### src/rtl/rr_burst_arbiter.sv
// Purpose : round-robin burst arbiter; it pops four input FIFOs and steers each popped word to one of four output FIFOs.
// Latency : pop is combinational in the grant cycle; push/mux_sel/demux_sel are registered and follow one cycle later.
// Backpress: an input is skipped while the almost-full flag of its head destination is set; pops never stall a push.
//
// Ports:
//   clk, reset              single clock, synchronous active-high reset
//   empty0..3, dest0..3     input-FIFO empty flags and head-word destinations
//   afull0..3               output-FIFO almost-full flags
//   pop0..3                 combinational pop strobes (at most one high)
//   push0..3                registered push strobes to output FIFOs
//   mux_sel, demux_sel      registered source / destination of the word on the data path
//   idle                    high while the FSM is in IDLE
module rr_burst_arbiter #(
  parameter int unsigned BURST = 4
) (
  input  logic       clk,
  input  logic       reset,
  input  logic       empty0,
  input  logic       empty1,
  input  logic       empty2,
  input  logic       empty3,
  input  logic [1:0] dest0,
  input  logic [1:0] dest1,
  input  logic [1:0] dest2,
  input  logic [1:0] dest3,
  input  logic       afull0,
  input  logic       afull1,
  input  logic       afull2,
  input  logic       afull3,
  output logic       pop0,
  output logic       pop1,
  output logic       pop2,
  output logic       pop3,
  output logic       push0,
  output logic       push1,
  output logic       push2,
  output logic       push3,
  output logic [1:0] mux_sel,
  output logic [1:0] demux_sel,
  output logic       idle
);

  localparam logic [3:0] BURST_C = 4'(BURST);

  typedef enum logic {IDLE, SERVE} state_t;

  state_t     r_state, w_state_nxt;
  logic [1:0] r_g, w_g_nxt;
  logic [3:0] r_cnt, w_cnt_nxt;
  logic [3:0] r_push;
  logic [1:0] r_mux_sel;
  logic [1:0] r_demux_sel;

  logic [3:0] w_empty;
  logic [3:0] w_afull;
  logic [1:0] w_dest [4];
  logic [3:0] w_elig;
  logic       w_stay;
  logic       w_found;
  logic [1:0] w_win;
  logic [1:0] w_idx;
  logic [3:0] w_pop;
  logic       w_pop_any;

  assign w_empty   = {empty3, empty2, empty1, empty0};
  assign w_afull   = {afull3, afull2, afull1, afull0};
  assign w_dest[0] = dest0;
  assign w_dest[1] = dest1;
  assign w_dest[2] = dest2;
  assign w_dest[3] = dest3;

  always_comb begin
    for (int i = 0; i < 4; i++) begin
      w_elig[i] = !w_empty[i] && !w_afull[w_dest[i]];
    end
  end

  // Continue the current burst only while it is live and under budget.
  assign w_stay = (r_state == SERVE) && w_elig[r_g] && (r_cnt < BURST_C);

  // Rotating search g+1, g+2, g+3, g. Reaching g here (burst exhausted and
  // nobody else eligible) counts as a fresh grant, so the burst restarts at 1.
  always_comb begin
    w_found = 1'b0;
    w_win   = r_g;
    w_idx   = r_g;
    if (w_stay) begin
      w_found = 1'b1;
      w_win   = r_g;
    end else begin
      for (int k = 1; k <= 4; k++) begin
        w_idx = r_g + 2'(k);
        if (!w_found && w_elig[w_idx]) begin
          w_found = 1'b1;
          w_win   = w_idx;
        end
      end
    end
  end

  assign w_pop_any = w_found && !reset;
  assign w_pop     = w_pop_any ? (4'b0001 << w_win) : 4'b0000;

  // Next-state / grant-update process.
  always_comb begin
    w_state_nxt = IDLE;
    w_g_nxt     = r_g;
    w_cnt_nxt   = r_cnt;
    if (w_found) begin
      w_state_nxt = SERVE;
      if (w_stay) begin
        w_cnt_nxt = r_cnt + 4'd1;
      end else begin
        w_g_nxt   = w_win;
        w_cnt_nxt = 4'd1;
      end
    end
  end

  always_ff @(posedge clk) begin
    if (reset) begin
      r_state <= IDLE;
      r_g     <= 2'd3;
      r_cnt   <= 4'd0;
    end else begin
      r_state <= w_state_nxt;
      r_g     <= w_g_nxt;
      r_cnt   <= w_cnt_nxt;
    end
  end

  // Data-path steering registers, aligned with the word the FIFO returns
  // one cycle after the pop. Selects hold across cycles without a pop.
  always_ff @(posedge clk) begin
    if (reset) begin
      r_push      <= 4'b0000;
      r_mux_sel   <= 2'd0;
      r_demux_sel <= 2'd0;
    end else if (w_pop_any) begin
      r_push      <= 4'b0001 << w_dest[w_win];
      r_mux_sel   <= w_win;
      r_demux_sel <= w_dest[w_win];
    end else begin
      r_push      <= 4'b0000;
    end
  end

  assign {pop3, pop2, pop1, pop0}     = w_pop;
  assign {push3, push2, push1, push0} = r_push;
  assign mux_sel   = r_mux_sel;
  assign demux_sel = r_demux_sel;
  assign idle      = (r_state == IDLE);

endmodule

### config.mk
export PLATFORM = ihp-sg13g2
export DESIGN_NAME = rr_burst_arbiter
export DESIGN_NICKNAME = d
export VERILOG_FILES = /design/src/rtl/rr_burst_arbiter.sv
export SDC_FILE = /design/constraint.sdc
export NUM_CORES = 1
export LEC_CHECK = 0
export ABC_AREA = 1
export BUFFER_PORTS_ARGS = -buffer_cell sg13g2_buf_2
export CAP_MARGIN = 10
export CORE_UTILIZATION = 50
export CTS_CLUSTER_DIAMETER = 150
export DETAILED_ROUTE_END_ITERATION = 12
export HOLD_SLACK_MARGIN = 0.08
export PLACE_DENSITY = 0.84
export RECOVER_POWER = 25
export REMOVE_ABC_BUFFERS = 1
export SLEW_MARGIN = 25
export SYNTH_ARGS = -nofsm -noshare
export SYNTH_HDL_FRONTEND = slang
export SYNTH_SLANG_ARGS = --single-unit
### constraint.sdc
create_clock -name clk -period 2.25 [get_ports clk]
set_clock_uncertainty 0.1 [all_clocks]
set_input_delay 0.1125 -clock clk [delete_from_list [all_inputs] [get_ports clk]]
set_output_delay 0.1125 -clock clk [all_outputs]
set_load 0.05 [all_outputs]
== Word level (Yosys, flattened, before mapping) ==
Index checks and enable logic that the tools add are counted.

* Logic and storage cells: 85
* Flip-flop bits (word level): 15
* Output and inout port bits: 13

* Mux-type cells: 35
* Shifts and indexed selects: 2
* Magnitude comparators: 10
* Add/subtract/negate cells: 4
* Bitwise operators: 4
* Reduce and logical (&&, ||, !) cells: 24

{| class="wikitable"
|+ Operators with widths
! operator !! count
|-
| < comparator 2 x 3 -> 1 bit, second input constant || 8
|-
| 2-to-1 mux 1 bit || 17
|-
| binary-select mux 1 bit (select 2 bit) || 8
|-
| 2-to-1 mux 2 bit || 7
|-
| logical NOT 1 bit || 12
|-
| logical AND 1 bit || 10
|-
| 2-to-1 mux 4 bit || 2
|-
| left shift 1 x 2 -> 4 bit, first input constant || 2
|-
| adder 2 bit, second input constant || 2
|-
| adder 4 x 1 -> 4 bit, second input constant || 1
|-
| binary-select mux 2 bit (select 2 bit) || 1
|-
| < comparator 4 x 3 -> 1 bit, second input constant || 1
|-
| greater-or-equal comparator 3 bit, second input constant || 1
|-
| NOT 1 bit || 3
|-
| NOT 2 -> 3 bit || 1
|-
| adder 2 x 1 -> 2 bit, second input constant || 1
|-
| AND reduction 2 bit || 1
|-
| OR reduction 2 bit || 1
|}

== Longest topological paths before layout ==
Gate-level depths: netlist of the first run.

* Word-level depth: 26
* Gate-level depth with buffers: 19
* Depth with buffers taken out: 19

== Least setup slack after synthesis of the first run ==
OpenSTA, ideal clock, no wires.

* Kind: register to output
* Start: register r_g[0]
* End: output port pop2
* Stages on the path, launching flop included: 13
* Slack: 650 ps
* Arrival: 1,387 ps
* Data required time: 2,037 ps
* Cells stage by stage: dfrbpq_1 > inv_1 > nand2_1 > nand3b_1 > nand2_1 > inv_1 > nand2_2 > inv_1 > nand2_1 > inv_1 > nor2_2 > nand3_1 > nor2_1

* Word-level cells in the longest chain between the ends: 19
* Elaborated cells on any way between the ends: 35
* Those cells by class: 3 x add/sub; 1 x shift; 22 x mux; 9 x reduce/logical

{| class="wikitable"
|+ RTL lines
! element !! RTL line !! text
|-
| start: declaration || 48 || <nowiki>logic [1:0] r_g, w_g_nxt;</nowiki>
|-
| start signal: assignment || 127 || <nowiki>r_g <= w_g_nxt;</nowiki>
|-
| adder 2 x 1 -> 2 bit || 92 || <nowiki>w_idx = r_g + 2'(k);</nowiki>
|-
| binary-select mux 1 bit (select 2 bit) || 93 || <nowiki>if (!w_found && w_elig[w_idx]) begin</nowiki>
|-
| 2-to-1 mux 1 bit (not written as such) || 93 ||
|-
| 2-to-1 mux 1 bit || 93 ||
|-
| 2-to-1 mux 1 bit || 87 || <nowiki>if (w_stay) begin</nowiki>
|-
| logical NOT 1 bit || 93 ||
|-
| logical AND 1 bit || 93 ||
|-
| 2-to-1 mux 1 bit || 93 ||
|-
| (+3 left out) || n/a ||
|-
| 2-to-1 mux 1 bit || 93 ||
|-
| 2-to-1 mux 1 bit || 87 ||
|-
| logical NOT 1 bit || 93 ||
|-
| logical AND 1 bit || 93 ||
|-
| 2-to-1 mux 2 bit or 2-to-1 mux 1 bit (tied branches) || 93 ||
|-
| 2-to-1 mux 2 bit or 2-to-1 mux 1 bit (tied branches) || 87 ||
|-
| left shift 1 x 2 -> 4 bit or logical AND 1 bit (tied branches) || 102, 101 ||
|-
| 2-to-1 mux 4 bit * || 102 || <nowiki>assign w_pop = w_pop_any ? (4'b0001 << w_win) : 4'b0000;</nowiki>
|-
| end: declaration || 32 || <nowiki>output logic pop2,</nowiki>
|}

Mark *: on every way between the ends. The rest lies on a longest branch, timed or not. The select of a mux whose other input is x is not followed.

== Worst setup path after layout of the first run ==
Ends and elaborated chain as after synthesis.

==> results of run 1 <==
final timing paths:
path | startpoint | end | slack (ps)
worst max register to register | r_g[0] | r_push[1] | 430
worst min register to register | r_cnt[0] | r_cnt[0] | 200
worst max-delay path | r_g[0] | pop2 | 340
worst min-delay path | dest0[0] | r_push[1] | 180
kinds of logic (layout without fill, tap and decap cells):
| family | after synthesis | after routing | share of synthesized area [%] |
|---|---|---|---|
| and+or+nand+nor | 119 | 119 | 50.8 |
| buffers and inverters | 31 | 66 | 9.17 |
| other | 1 | 14 | 0.374 |
| AOI/OAI and AO/OA | 7 | 7 | 3.55 |
| xor gates and xnor gates | 1 | 1 | 0.748 |
| DFF | 14 | 14 | 35.4 |
critical path, stage by stage (launching register included):
cell      delay [ps]
dfrbpq_1         300
inv_1            170
nand3_1           90
nand3_1           80
nand2_1           80
nand2_1           80
nand2_2           60
inv_1             40
nand2_1           70
inv_1             70
nor2_2           140
nand3_1          130
nor2_1            80
buf_2            160
layout make-up:
type / instances / area [µm²]
Clock buffer: 3 / 27.2
Fill cell: 234 / 1400
Inverter: 31 / 178
Multi-Input combinational cell: 127 / 1070
Sequential cell: 14 / 686
Tie cell: 14 / 102
Timing Repair Buffer: 32 / 285
report_power, final:
group	total [µW]	internal [µW]	switching, µW
logic	754	244	510
registers	462	434	27.6
clock network	72.2	26.8	45.3
metal layers:
layer	vias to the layer above	GRT usage [%]	part of all wire, %
Metal1	623	-	-
Metal2	473	15.7	56
Metal3	22	8.40	41
Metal4	0	0	2.7
Metal5	-	0	0
cells in the final DEF (no fill, tap or decap):
master         count
nor2_1            16
inv_4              1
a21oi_2            1
nand3_1           24
buf_2             27
nand3b_1           2
xor2_1             1
buf_1              7
dfrbpq_1          14
nor3_1             5
inv_2              2
tiehi             14
nor2b_1            2
dlygate4sd3_1      1
nor2_2             3
inv_1             28
a21oi_1            2
o21ai_1            4
nand2_2           12
nand2_1           55
flip-flops by register name, indices dropped and copies added, names as in the netlist:
name and count:
r_state 1, demux_sel 2, mux_sel 2, r_g 2, r_cnt 3, r_push 4
stage by stage:
stage | cells | worst slack (ps) | area (µm²) | util [%] | total power [µW]
after floorplan | 186 | 650 | 2030 | - | 1050
after global placement | 217 | 453 | 2310 | 61.8 | 1220
after detailed placement | 217 | 461 | 2310 | 61.8 | 1230
after CTS | 221 | 334 | 2360 | 62.9 | 1300
after global routing | 221 | 131 | 2350 | 62.6 | 1400
final | 221 | 336 | 2350 | 62.6 | 1290
==> out/qor.txt, run 1 <==
Critical path arrival: 1700 ps
Status: finished, final reports clean
Antenna-violating nets left: 0
DIE AREA: 9460 µm²
Share of layout cells above drive strength 1: 20.8%
Area grow syn2layout: 21.0%
Mapped cell area: 1940 µm²
Post-CTS resize count: 0
Metal4 WL: 101 µm
Part of the Yosys area used for sequential elements: 35.4%
Initial drt markers: 70
Most instantiated cells after synthesis: nand2_1, inv_1, nand3_1
CTS Buf Count: 3
Mean Syn Cell Area: 11.2 µm²
Syn. warnings: 1
WL Metal3: 1520 µm
WHS: 178 ps
R2r worst-path depth: 14
Largest area contributor in the netlist: dfrbpq_1
First-pass GRT wire length: 6210 µm
Layout Nets: 241
Final weighted congestion in routability-driven placement: 0.535
DRT Wirelength: 3690 µm
Core Box Area: 3740 µm²
Hold WC Path Type: input port to register
Max-fanout violation count: 0
Vias in the first global route: 1121
Finish-stage setup viols: 0
Most frequent cell after synthesis: nand2_1
Rows: 16
TritonCTS clock tree: built
Critical path class: register to output pin
Final setup TNS: 0 ps
Top FF cell, synth: dfrbpq_1
Vias per cell: 5.06
RSZ-0062 raised after global routing: no
Largest net degree at the start of global routing: 9
# diodes: 0
I/O pin count: 31
Worst hold path depth: 5
Cts hold-fix bufs: 1
Post-CTS Setup Bufs: 0
Fin. Hold Viols: 0
Worst Path Required: 2040 ps
Number of distinct library cells after synthesis: 17
MaxCap Viol Count: 0
Total grt overflow: 0
Initial antenna violation count: 0
Period minus WS final: 1910 ps
CTS root buf: buf_2
Tapcell count: 0
Cell Pwr Density: 549 nW/µm²
Worst-Skew Late Latency: 170 ps
Die X: 97.3 µm
Via count: 1118
Global Route Usage Sum: 5.77%
Placed wire-length estimate: 3250 µm
I/O Buffers: 30
Fmax: 0.522 GHz
Routed len/inst: 16.7 µm
Synth Register Bits: 14
Leakage Power: 0.0929 µW
CTS clk-pin slew, worst paths: 80 ps
VDD IR max: 0.00385 V
Pins Over Slew Limit: 0
Die Y: 97.3 µm
Synth area leaders: dfrbpq_1, nand2_1, nand3_1
Max-slew headroom: 91.0%
Cells after Synth: 173
Remaining DRCs: 0
Htree depth: 1
Worst-Margin Slew: 225 ps
Metal2 wire length: 2070 µm
Tcrit/Tclk final: 85.1%
First-pass iteration count of the detailed router: 4
Crit. End Element: output pin
Setup crit start kind: register
Post-synth top area share: 35.4%
Clock sinks: 14
CP Max Fanout: 8
Starting Density: 51.8%
Max Buffers Root-to-Sink: 2
(Power assumes the default switching activity.)
==> inputs of run 2 (changes only) <==
==> constraint.sdc (replaced) <==
create_clock -name clk -period 2.25 [get_ports clk]
set_clock_uncertainty 0.1 [all_clocks]
set_input_delay 0.1125 -clock clk [delete_from_list [all_inputs] [get_ports clk]]
set_output_delay 0.1125 -clock clk [all_outputs]
set_load 0.1 [all_outputs]
==> out/qor.txt, run 2 (synthesis results as in run 1) <==
Non-Filler Instances: 221 (unchanged)
Max Buffers Root-to-Sink: 2 (unchanged)
Cell Pwr Density: 604 nW/µm² (was 549 nW/µm²)
Dpl cells: 217 (unchanged)
Hold WC Path Type: input port to register (unchanged)
Routed len/inst: 15.9 µm (was 16.7 µm)
Number of fill cells: 231 (was 234)
Max-slew headroom: 82.6% (was 91.0%)
DIE AREA: 9460 µm² (unchanged)
Period minus WS final: 1960 ps (was 1910 ps)
Total grt overflow: 0 (unchanged)
Clock sinks: 14 (unchanged)
Cts hold-fix bufs: 1 (unchanged)
VDD IR max: 0.00624 V (was 0.00385 V)
Via count: 1089 (was 1118)
Vias per cell: 4.93 (was 5.06)
Tapcell count: 0 (unchanged)
Largest net degree at the start of global routing: 9 (unchanged)
Max-fanout violation count: 0 (unchanged)
Crit. End Element: output pin (unchanged)
I/O Buffers: 30 (unchanged)
Max reg flops: 4 (unchanged)
Pins Over Slew Limit: 0 (unchanged)
CP Max Fanout: 8 (unchanged)
Finish-stage setup viols: 0 (unchanged)
Initial drt markers: 63 (was 70)
First-pass GRT wire length: 6030 µm (was 6210 µm)
Htree depth: 1 (unchanged)
# diodes: 0 (unchanged)
Fin. Hold Viols: 0 (unchanged)
CTS root buf: buf_2 (unchanged)
Tcrit/Tclk final: 87.0% (was 85.1%)
TritonCTS clock tree: built (unchanged)
DRT Wirelength: 3520 µm (was 3690 µm)
First-pass iteration count of the detailed router: 4 (unchanged)
Critical path class: register to output pin (unchanged)
Leakage Power: 0.0933 µW (was 0.0929 µW)
Global Route Usage Sum: 5.55% (was 5.77%)
Area grow syn2layout: 21.0% (unchanged)
Worst Path Required: 2040 ps (about the same)
I/O pin count: 31 (unchanged)
Most frequent cells in the layout: nand2_1, inv_1, buf_2 (unchanged)
R2r setup slk: 530 ps (was 430 ps)
CTS clk-pin slew, worst paths: 70 ps (was 80 ps)
Reg with most FFs: r_push (unchanged)
Post-CTS resize count: 0 (unchanged)
Share of layout cells above drive strength 1: 20.8% (unchanged)
WHS: 183 ps (was 178 ps)
Setup crit start kind: register (unchanged)
Worst-Skew Late Latency: 170 ps (about the same)
Remaining DRCs: 0 (unchanged)
Worst-Margin Slew: 436 ps (was 225 ps)
Core Box Area: 3740 µm² (unchanged)
CTS Buf Count: 3 (unchanged)
Initial antenna violation count: 0 (unchanged)
Antenna-violating nets left: 0 (unchanged)
Post-CTS Setup Bufs: 0 (unchanged)
Layout Nets: 241 (unchanged)
Largest registers: r_push (4), r_cnt (3) (unchanged)
Critical path arrival: 1740 ps (was 1700 ps)
Final setup TNS: 0 ps (unchanged)
RSZ-0062 raised after global routing: no (unchanged)
Tot Pwr: 1420 µW (was 1290 µW)
Fmax: 0.511 GHz (was 0.522 GHz)
Status: finished, final reports clean (unchanged)
Final Util: 62.6% (unchanged)
Final weighted congestion in routability-driven placement: 0.535 (about the same)
Die Y: 97.3 µm (unchanged)
Die X: 97.3 µm (unchanged)
Starting Density: 51.8% (unchanged)
Rows: 16 (unchanged)
MaxCap Viol Count: 0 (unchanged)
Placed wire-length estimate: 3070 µm (was 3250 µm)
Vias in the first global route: 1106 (was 1121)
Commonest non-fill, non-tap cell in the layout: nand2_1 (unchanged)
## run 2: cell counts in the layout (fill, tap and decap cells not counted)
No cell type changed its count.
## run 2: layer usage
metal / track usage, % / wire [µm] / part of all wire, %
Metal2: 14.2 / 1900 / 54
Metal3: 8.67 / 1550 / 44
Metal4: 0 / 65 / 1.8
Metal5: 0 / 0 / 0
## run 2: worst paths after layout
kind / startpoint / endpoint / cells past startpoint
setup reg to reg: r_g[0] / demux_sel[0] / 14
setup / recovery: r_g[0] / pop2 / 13
hold / removal: dest1[1] / r_push[1] / 6
hold reg to reg: r_cnt[0] / r_cnt[0] / 1
## run 2: power by group
group / internal (µW) / switching (µW)
registers: 434 / 27.0
clock network: 26.8 / 44.8
logic: 244 / 639
## run 2: final cells by class
cell class	count	area, µm²	share of cell area [%]
tie	14	102	4.33
multi-input combinational	127	1070	45.6
clock buffer	3	27.2	1.16
sequential	14	686	29.2
timing repair buffer	32	285	12.1
inverter	31	178	7.58
## run 2: critical path, cell delays in order (launching register included)
cell and delay, ps:
dfrbpq_1 290, inv_1 150, nand2_1 80, nand3b_1 110, nand2_1 70, inv_1 60, nand2_2 60, inv_1 40
nand2_1 70, inv_1 70, nor2_2 130, nand3_1 120, nor2_1 90, buf_2 230
## run 2: stage by stage
step / area [µm²] / setup slack, ps
floorplan: 2030 / 362
global placement: 2310 / 462
detailed placement: 2310 / 503
CTS: 2360 / 294
global route: 2350 / 42.2
finish: 2350 / 293
==> inputs of run 3 (changes only) <==
--- a/config.mk
+++ b/config.mk
@@ -9,6 +9,7 @@
 export BUFFER_PORTS_ARGS = -buffer_cell sg13g2_buf_2
 export CAP_MARGIN = 10
 export CORE_UTILIZATION = 50
+export CTS_BUF_LIST = sg13g2_buf_4 sg13g2_buf_8 sg13g2_buf_16
 export CTS_CLUSTER_DIAMETER = 150
 export DETAILED_ROUTE_END_ITERATION = 12
 export HOLD_SLACK_MARGIN = 0.08
==> out/qor.txt, run 3 (synthesis results as in run 1) <==
Core Box Area: 3740 µm² (unchanged)
Initial drt markers: 70 (was 63)
CP Max Fanout: 8 (unchanged)
Period minus WS final: 1990 ps (was 1960 ps)
Placed wire-length estimate: 3070 µm (unchanged)
Setup crit start kind: register (unchanged)
Htree depth: 1 (unchanged)
Tcrit/Tclk final: 88.5% (was 87.0%)
Max reg flops: 4 (unchanged)
Finish-stage setup viols: 0 (unchanged)
Vias per cell: 4.98 (was 4.93)
Initial antenna violation count: 0 (unchanged)
VDD IR max: 0.00635 V (was 0.00624 V)
Max Buffers Root-to-Sink: 2 (unchanged)
Die X: 97.3 µm (unchanged)
I/O pin count: 31 (unchanged)
Most frequent CP cell: inv_1 (unchanged)
Max stage delay on crit path: 270 ps (was 290 ps)
Tapcell count: 0 (unchanged)
Die Y: 97.3 µm (unchanged)
Critical path arrival: 1780 ps (was 1740 ps)
Non-Filler Instances: 221 (unchanged)
Largest registers: r_push (4), r_cnt (3) (unchanged)
Antenna-violating nets left: 0 (unchanged)
RSZ-0062 raised after global routing: no (unchanged)
Area grow syn2layout: 21.8% (was 21.0%)
Clock sinks: 14 (unchanged)
Dpl cells: 217 (unchanged)
Reg with most FFs: r_push (unchanged)
Critical path buffers and inverters: 5 (unchanged)
Status: finished, final reports clean (unchanged)
Worst-Margin Slew: 439 ps (was 436 ps)
First-pass iteration count of the detailed router: 4 (unchanged)
I/O Buffers: 30 (unchanged)
Final weighted congestion in routability-driven placement: 0.535 (unchanged)
Starting Density: 51.8% (unchanged)
CTS clk-pin slew, worst paths: 50 ps (was 70 ps)
Max-fanout violation count: 0 (unchanged)
Worst Path Required: 2040 ps (about the same)
MaxCap Viol Count: 0 (unchanged)
DIE AREA: 9460 µm² (unchanged)
Leakage Power: 0.0922 µW (was 0.0933 µW)
Final setup TNS: 0 ps (unchanged)
Post-CTS resize count: 0 (unchanged)
TritonCTS clock tree: built (unchanged)
Cell Pwr Density: 613 nW/µm² (was 604 nW/µm²)
CTS root buf: buf_4 (was buf_2)
Rows: 16 (unchanged)
CTS Buf Count: 3 (unchanged)
Commonest non-fill, non-tap cell in the layout: nand2_1 (unchanged)
Final Util: 63.1% (was 62.6%)
Post-CTS Setup Bufs: 0 (unchanged)
Crit. End Element: output pin (unchanged)
Hold WC Path Type: input port to register (unchanged)
Tot Pwr: 1450 µW (was 1420 µW)
Top Family by Delay on Critical Path: simple AND/OR/NAND/NOR gates (unchanged)
Fin. Hold Viols: 0 (unchanged)
Placed instance area: 2310 µm² (unchanged)
Routed len/inst: 16.1 µm (was 15.9 µm)
Largest net degree at the start of global routing: 9 (unchanged)
# diodes: 0 (unchanged)
Via count: 1101 (was 1089)
Remaining DRCs: 0 (unchanged)
DRT Wirelength: 3570 µm (was 3520 µm)
Global Route Usage Sum: 5.60% (was 5.55%)
Critical path class: register to output pin (unchanged)
Number of fill cells: 233 (was 231)
Crit-path cells: inv_1 > nand2_1 > nand3b_1 > nand2_1 > inv_1 > nand2_2 > inv_1 > nand2_1 > inv_1 > nor2_2 > nand3_1 > nor2_1 > buf_2 (unchanged)
Total grt overflow: 0 (unchanged)
Most frequent cells in the layout: nand2_1, inv_1, nand3_1, buf_2, nor2_1 (was nand2_1, inv_1, buf_2)
Pins Over Slew Limit: 0 (unchanged)
Fin area: 2360 µm² (was 2350 µm²)
Vias in the first global route: 1117 (was 1106)
Share of layout cells above drive strength 1: 20.8% (unchanged)
Layout Nets: 241 (unchanged)
First-pass GRT wire length: 6080 µm (was 6030 µm)
CP max-delay cell: dfrbpq_1 (unchanged)
Fmax: 0.502 GHz (was 0.511 GHz)
Worst-Skew Late Latency: 170 ps (about the same)
Cts hold-fix bufs: 1 (unchanged)
Max-slew headroom: 82.5% (was 82.6%)
## run 3: changes by cell type in the layout (fill, tap and decap cells not counted)
cell   change
buf_4      +3
buf_2      -3
## run 3: path summary, 6_finish.rpt
check	from	to	slack (ps)	cells past startpoint
max	r_g[0]	pop2	260	13
min	dest1[1]	r_push[1]	190	6
max reg2reg	r_g[0]	r_push[3]	510	13
min reg2reg	r_cnt[0]	r_cnt[0]	200	1
## run 3: routing by layer
layer	GRT usage, %	wire, µm	vias up
Metal4	0	78	0
Metal1	-	-	626
Metal3	8.75	1570	14
Metal5	0	0	-
Metal2	14.4	1920	461
## run 3: worst register-to-register path, stage delays in order (launching register included)
cell and delay (ps):
dfrbpq_1 250, inv_1 140, nand3_1 130, nand2_1 70, nand3_1 160, nand2_2 100, a21oi_2 50, nand2_2 50
nand2_2 80, buf_1 130, nor3_1 140, nor2_1 70, nand2_2 50, nor2b_1 90
## run 3: cell type report
type / instances / area, µm² / area share [%]
Clock buffer: 3 / 43.5 / 1.84
Inverter: 31 / 178 / 7.53
Multi-Input combinational cell: 127 / 1070 / 45.2
Sequential cell: 14 / 686 / 29.0
Tie cell: 14 / 102 / 4.30
Timing Repair Buffer: 32 / 285 / 12.1
## run 3: where the power goes
group / internal [µW] / switching, µW / total (µW)
clock: 49.1 / 45.5 / 94.7
combinational: 244 / 645 / 889
sequential: 437 / 26.8 / 464
## run 3: per-stage QoR
stage | hold slack [ps] | worst slack [ps]
global route | 205 | 39.1
detailed placement | 183 | 503
finish | 189 | 259
floorplan | 95.6 | 362
global placement | 183 | 462
CTS | 183 | 271
